File: config.mk
export PLATFORM = ihp-sg13g2
export DESIGN_NAME = wb_arbiter
export DESIGN_NICKNAME = d
export VERILOG_FILES = /design/src/rtl/wb_arbiter.sv
export SDC_FILE = /design/constraint.sdc
export NUM_CORES = 1
export LEC_CHECK = 0
export BUFFER_PORTS_ARGS = -buffer_cell sg13g2_buf_2
export CORE_MARGIN = 20
export CORE_UTILIZATION = 53
export CTS_BUF_LIST = sg13g2_buf_2 sg13g2_buf_4 sg13g2_buf_8
export CTS_CLUSTER_SIZE = 6
export DETAILED_ROUTE_END_ITERATION = 10
export GPL_ROUTABILITY_DRIVEN = 1
export PLACE_DENSITY = 0.8
export RECOVER_POWER = 25
export SLEW_MARGIN = 20
export SYNTH_ARGS = -nofsm -noshare
export SYNTH_HDL_FRONTEND = slang
export SYNTH_SLANG_ARGS = --single-unit
File: constraint.sdc
create_clock -name clk -period 1.93 [get_ports clk]
set_input_delay 0.4825 -clock clk [delete_from_list [all_inputs] [get_ports clk]]
set_output_delay 0.4825 -clock clk [all_outputs]
set_load 0.02 [all_outputs]
File: src/rtl/wb_arbiter.sv
// Register-file write-port arbiter between the pipeline WB stage and a
// buffered multi-cycle-unit (MDU) result FIFO, with starvation forcing.
module wb_arbiter #(
  parameter int DEPTH      = 2,
  parameter int STARVE_MAX = 4
) (
  input  logic        clk,
  input  logic        rst_n,
  input  logic        wb_valid,
  input  logic [4:0]  wb_rd,
  input  logic [31:0] wb_data,
  input  logic        mdu_valid,
  input  logic [4:0]  mdu_rd,
  input  logic [31:0] mdu_data,
  output logic        mdu_ready,
  output logic        pipe_stall,
  output logic        reg_write_enable,
  output logic [4:0]  reg_write_addr,
  output logic [31:0] reg_write_data
);

  localparam int PW = (DEPTH > 1) ? $clog2(DEPTH) : 1;
  localparam int CW = $clog2(DEPTH + 1);
  localparam int SW = $clog2(STARVE_MAX + 1);

  typedef enum logic [1:0] {IDLE, DRAIN, FORCE} state_e;

  state_e            state_q, state_d;
  logic [CW-1:0]     cnt_q, cnt_d;
  logic [PW-1:0]     rptr_q, rptr_d;
  logic [PW-1:0]     wptr_q, wptr_d;
  logic [SW-1:0]     starve_q, starve_d;
  logic [DEPTH-1:0]  vld_q, vld_d;
  logic [4:0]        rd_q   [DEPTH];
  logic [31:0]       data_q [DEPTH];

  logic head_live, head_wr, pipe_exec, blocked, pop, push, store;

  function automatic logic [PW-1:0] inc(input logic [PW-1:0] p);
    return (p == PW'(DEPTH - 1)) ? '0 : p + 1'b1;
  endfunction

  always_comb begin
    state_d          = state_q;
    cnt_d            = cnt_q;
    rptr_d           = rptr_q;
    wptr_d           = wptr_q;
    starve_d         = starve_q;
    vld_d            = vld_q;
    mdu_ready        = 1'b0;
    pipe_stall       = 1'b0;
    reg_write_enable = 1'b0;
    reg_write_addr   = '0;
    reg_write_data   = '0;
    head_wr          = 1'b0;
    pipe_exec        = 1'b0;
    blocked          = 1'b0;
    pop              = 1'b0;
    push             = 1'b0;
    store            = 1'b0;
    // Killed entries and rd=0 entries never claim the write port.
    head_live = (cnt_q != '0) && vld_q[rptr_q] && (rd_q[rptr_q] != 5'd0);

    if (rst_n) begin
      mdu_ready = (cnt_q < CW'(DEPTH));

      case (state_q)
        IDLE: pipe_exec = wb_valid;
        DRAIN: begin
          if (!head_live) begin
            pop       = (cnt_q != '0);
            pipe_exec = wb_valid;
          end else if (wb_valid) begin
            pipe_exec = 1'b1;
            blocked   = 1'b1;
          end else begin
            pop     = 1'b1;
            head_wr = 1'b1;
          end
        end
        FORCE: begin
          pop        = (cnt_q != '0);
          head_wr    = head_live;
          pipe_stall = 1'b1;
        end
        default: ;
      endcase

      if (pipe_exec && wb_rd != 5'd0) begin
        reg_write_enable = 1'b1;
        reg_write_addr   = wb_rd;
        reg_write_data   = wb_data;
      end
      if (head_wr) begin
        reg_write_enable = 1'b1;
        reg_write_addr   = rd_q[rptr_q];
        reg_write_data   = data_q[rptr_q];
      end

      // A pipeline write to r supersedes any older or same-cycle MDU result to r.
      push  = mdu_valid && mdu_ready;
      store = push && !(pipe_exec && mdu_rd == wb_rd);
      if (pipe_exec && wb_rd != 5'd0) begin
        for (int i = 0; i < DEPTH; i++)
          if (vld_q[i] && rd_q[i] == wb_rd) vld_d[i] = 1'b0;
      end

      if (pop) begin
        vld_d[rptr_q] = 1'b0;
        rptr_d        = inc(rptr_q);
      end
      if (store) begin
        vld_d[wptr_q] = 1'b1;
        wptr_d        = inc(wptr_q);
      end
      cnt_d = cnt_q + CW'(store) - CW'(pop);

      if (pop)                                           starve_d = '0;
      else if (blocked && starve_q < SW'(STARVE_MAX))    starve_d = starve_q + 1'b1;

      case (state_q)
        IDLE:    if (cnt_d != '0) state_d = DRAIN;
        DRAIN: begin
          if (cnt_d == '0)                     state_d = IDLE;
          else if (starve_d == SW'(STARVE_MAX)) state_d = FORCE;
        end
        FORCE:   state_d = (cnt_d != '0) ? DRAIN : IDLE;
        default: state_d = IDLE;
      endcase
    end
  end

  always_ff @(posedge clk) begin
    if (!rst_n) begin
      state_q  <= IDLE;
      cnt_q    <= '0;
      rptr_q   <= '0;
      wptr_q   <= '0;
      starve_q <= '0;
      vld_q    <= '0;
    end else begin
      state_q  <= state_d;
      cnt_q    <= cnt_d;
      rptr_q   <= rptr_d;
      wptr_q   <= wptr_d;
      starve_q <= starve_d;
      vld_q    <= vld_d;
    end
  end

  // Payload storage needs no reset; the valid bits qualify it.
  always_ff @(posedge clk) begin
    if (store) begin
      rd_q[wptr_q]   <= mdu_rd;
      data_q[wptr_q] <= mdu_data;
    end
  end

endmodule

==> impl_metrics.json <==
{
  "status": "finished, violations left",
  "failed_checks": "max-fanout violations",
  "route.detailed.drc": 0,
  "grt_pass1_wl_um": 26000,
  "clkTransAtPathRegs_ns": 0.03,
  "ant_nets": 0,
  "tightest_slew_ns": 0.247,
  "final_common_cell": "buf_2",
  "fin_crit_ns": 1.91,
  "crit_fanout": 8,
  "grt_max_degree": 17,
  "slew_violations": 0,
  "drive_gt1_share_pct": 27.1,
  "dp_hpwl_um": 13400,
  "tns_ns": 0,
  "ys.warnings.count": 1,
  "dp_cells": 609,
  "wl_metal3_um": 7800,
  "core_region_area_um2": 15100,
  "path_class": "in -> out",
  "wl_metal4_um": 356,
  "finalNonFillerCells": 657,
  "slew_headroom_pct": 90.1,
  "cts_hold_buf": 0,
  "clk_latency_ns": 0.34,
  "cts_max_path_buffers": 2,
  "hp-class": "reg -> reg",
  "synth_cells": 393,
  "ios": 118,
  "yosysSeqAreaShare_pct": 50.5,
  "dr_total_vias": 3591,
  "synth_compound_area_share_pct": 6.32,
  "ys_types": 31,
  "ys_ff_latch": 86,
  "p_per_area_nw_per_um2": 587,
  "yosysTopAreaCell": "dfrbpq_1",
  "setup_viol": 0,
  "peakVddDrop_v": 0.00649,
  "avgRoutedWirePerCell_um": 26.2,
  "cp.arrival_ns": 1.43,
  "mostFrequentLayoutCells": "buf_2, mux2_1, tiehi",
  "nets": 727,
  "via_per_inst": 5.47,
  "netlist.area_leader.share_pct": 50.5,
  "drv_fanout": 1,
  "syn_to_final_growth_pct": 28.0,
  "period_share_pct": 99.0,
  "grt_pass1_vias": 3850,
  "drtIter0Drc": 207,
  "critPathLaunchType": "primary input",
  "root_buffer": "buf_4",
  "numCtsBuffers": 17,
  "maxCapViolations": 0,
  "die-area_um2": 27400,
  "cts_max_level": 4,
  "worst_slack_ns": 0.0194,
  "die_w_um": 165,
  "skew_ns": 0.00430,
  "tap_cells": 0,
  "dieHeight_um": 165,
  "leakagePower_nw": 349,
  "synth-simple-area-share_pct": 9.64,
  "syn-cell-area_um2": 8340,
  "start_util_pct": 55.2,
  "synth_xor_area_share_pct": 3.48,
  "yosys-mux-area-fraction_pct": 24.2,
  "antenna_found_initial": 0,
  "row_count": 32,
  "grt-ovfl-total": 0,
  "cts_tree": "built",
  "end_kind": "output pin",
  "dp_slack_ns": -0.00769,
  "synth_comb_area_leader": "multiplexers",
  "gp_congestion": 0.561,
  "synth_area_leaders": "dfrbpq_1, mux2_1, a22oi_1, nor2_1, xnor2_1",
  "hold_violations": 0,
  "antenna_cells": 0,
  "cts.sinks": 86,
  "first_pass_iters": 6,
  "grtUsageTotal_pct": 8.58,
  "fmaxAchievable_ghz": 0.523,
  "io_buffer_count": 117,
  "post-route-util_pct": 70.7,
  "wl_metal2_um": 9090,
  "worst_ep_required_time_ns": 1.45,
  "rsz0062_at_grt": "yes",
  "wl_um": 17200,
  "syn_area_per_cell_um2": 21.2
}
==> metal layers <==
| metal | vias to the layer above | GRT usage [%] | share of wire [%] |
|---|---|---|---|
| Metal4 | 0 | 0.151 | 2.1 |
| Metal1 | 1909 | - | - |
| Metal3 | 60 | 14.0 | 45 |
| Metal2 | 1622 | 20.9 | 53 |
| Metal5 | - | 0 | 0 |
==> path summary, 6_finish.rpt <==
| kind | start | to | slack (ns) | cells past startpoint |
|---|---|---|---|---|
| worst min register to register | data_q[1][12] | data_q[1][12] | 0.32 | 1 |
| worst max register to register | rd_q[0][4] | state_q[1] | 0.13 | 13 |
| worst min-delay path | data_q[1][12] | data_q[1][12] | 0.32 | 1 |
| worst max-delay path | wb_rd[0] | reg_write_data[14] | 0.02 | 9 |
==> cells by family after synthesis <==
group	count (synthesis)
other	1
XOR/XNOR	20
multiplexers	111
AO/OA/AOI/OAI	50
flip-flops	86
buffers and inverters	35
AND/OR/NAND/NOR	90
==> report_power, final <==
group          total, mW  switching, mW  internal [mW]
Sequential          3.75          0.318           3.43
Combinational       1.41          0.530          0.879
Clock               1.11          0.468          0.641
==> synthesized netlist by cell type, drive strengths merged <==
cell type	n
a22oi	38
inv	4
xor2	7
nor2b	4
a21oi	6
nand2	7
and4	2
and3	3
nand3b	2
mux2	111
nor4	3
xnor2	13
nor3	3
and2	1
a221oi	1
tiehi	1
nor2	48
o21ai	5
nand4	7
buf	31
nand2b	9
dfrbpq	86
or2	1
==> flip-flops by register name, indices dropped and copies added (netlist names), named ones only <==
register  flops
starve_q      3
rptr_q        1
vld_q         2
state_q       2
data_q       64
rd_q         10
wptr_q        1
cnt_q         2
==> repair_timing <==
action | in CTS | in global routing
endpoints found under the setup margin | 38 | 48
gates resized for setup | 17 | 15
pin swaps | 3 | 19
setup buffers | 15 | 9
==> metrics by stage <==
| step | instance area, um2 | power [mW] | hold slack [ns] |
|---|---|---|---|
| final | 10700 | 6.27 | 0.316 |
| after CTS | 10600 | 6.26 | 0.305 |
| after global placement | 10000 | 5.02 | 0.285 |
| after floorplan | 8960 | 4.73 | 0.273 |
| after detailed placement | 10000 | 5.09 | 0.294 |
| after global routing | 10700 | 6.54 | 0.306 |
==> cell type report <==
class / instances / area [um2]
Clock buffer: 17 / 392
Clock inverter: 10 / 54.4
Fill cell: 694 / 4420
Inverter: 4 / 21.8
Multi-Input combinational cell: 271 / 3660
Sequential cell: 86 / 4230
Tie cell: 86 / 624
Timing Repair Buffer: 183 / 1690
==> worst max-delay path: stages <==
cell      delay (ns)
buf_2           0.09
nor4_2          0.16
nand2b_1        0.08
and2_1          0.13
buf_8           0.11
buf_2           0.11
a22oi_1         0.11
nor2_1          0.05
buf_2           0.10
Note: power is estimated with default switching activity, not from simulation.
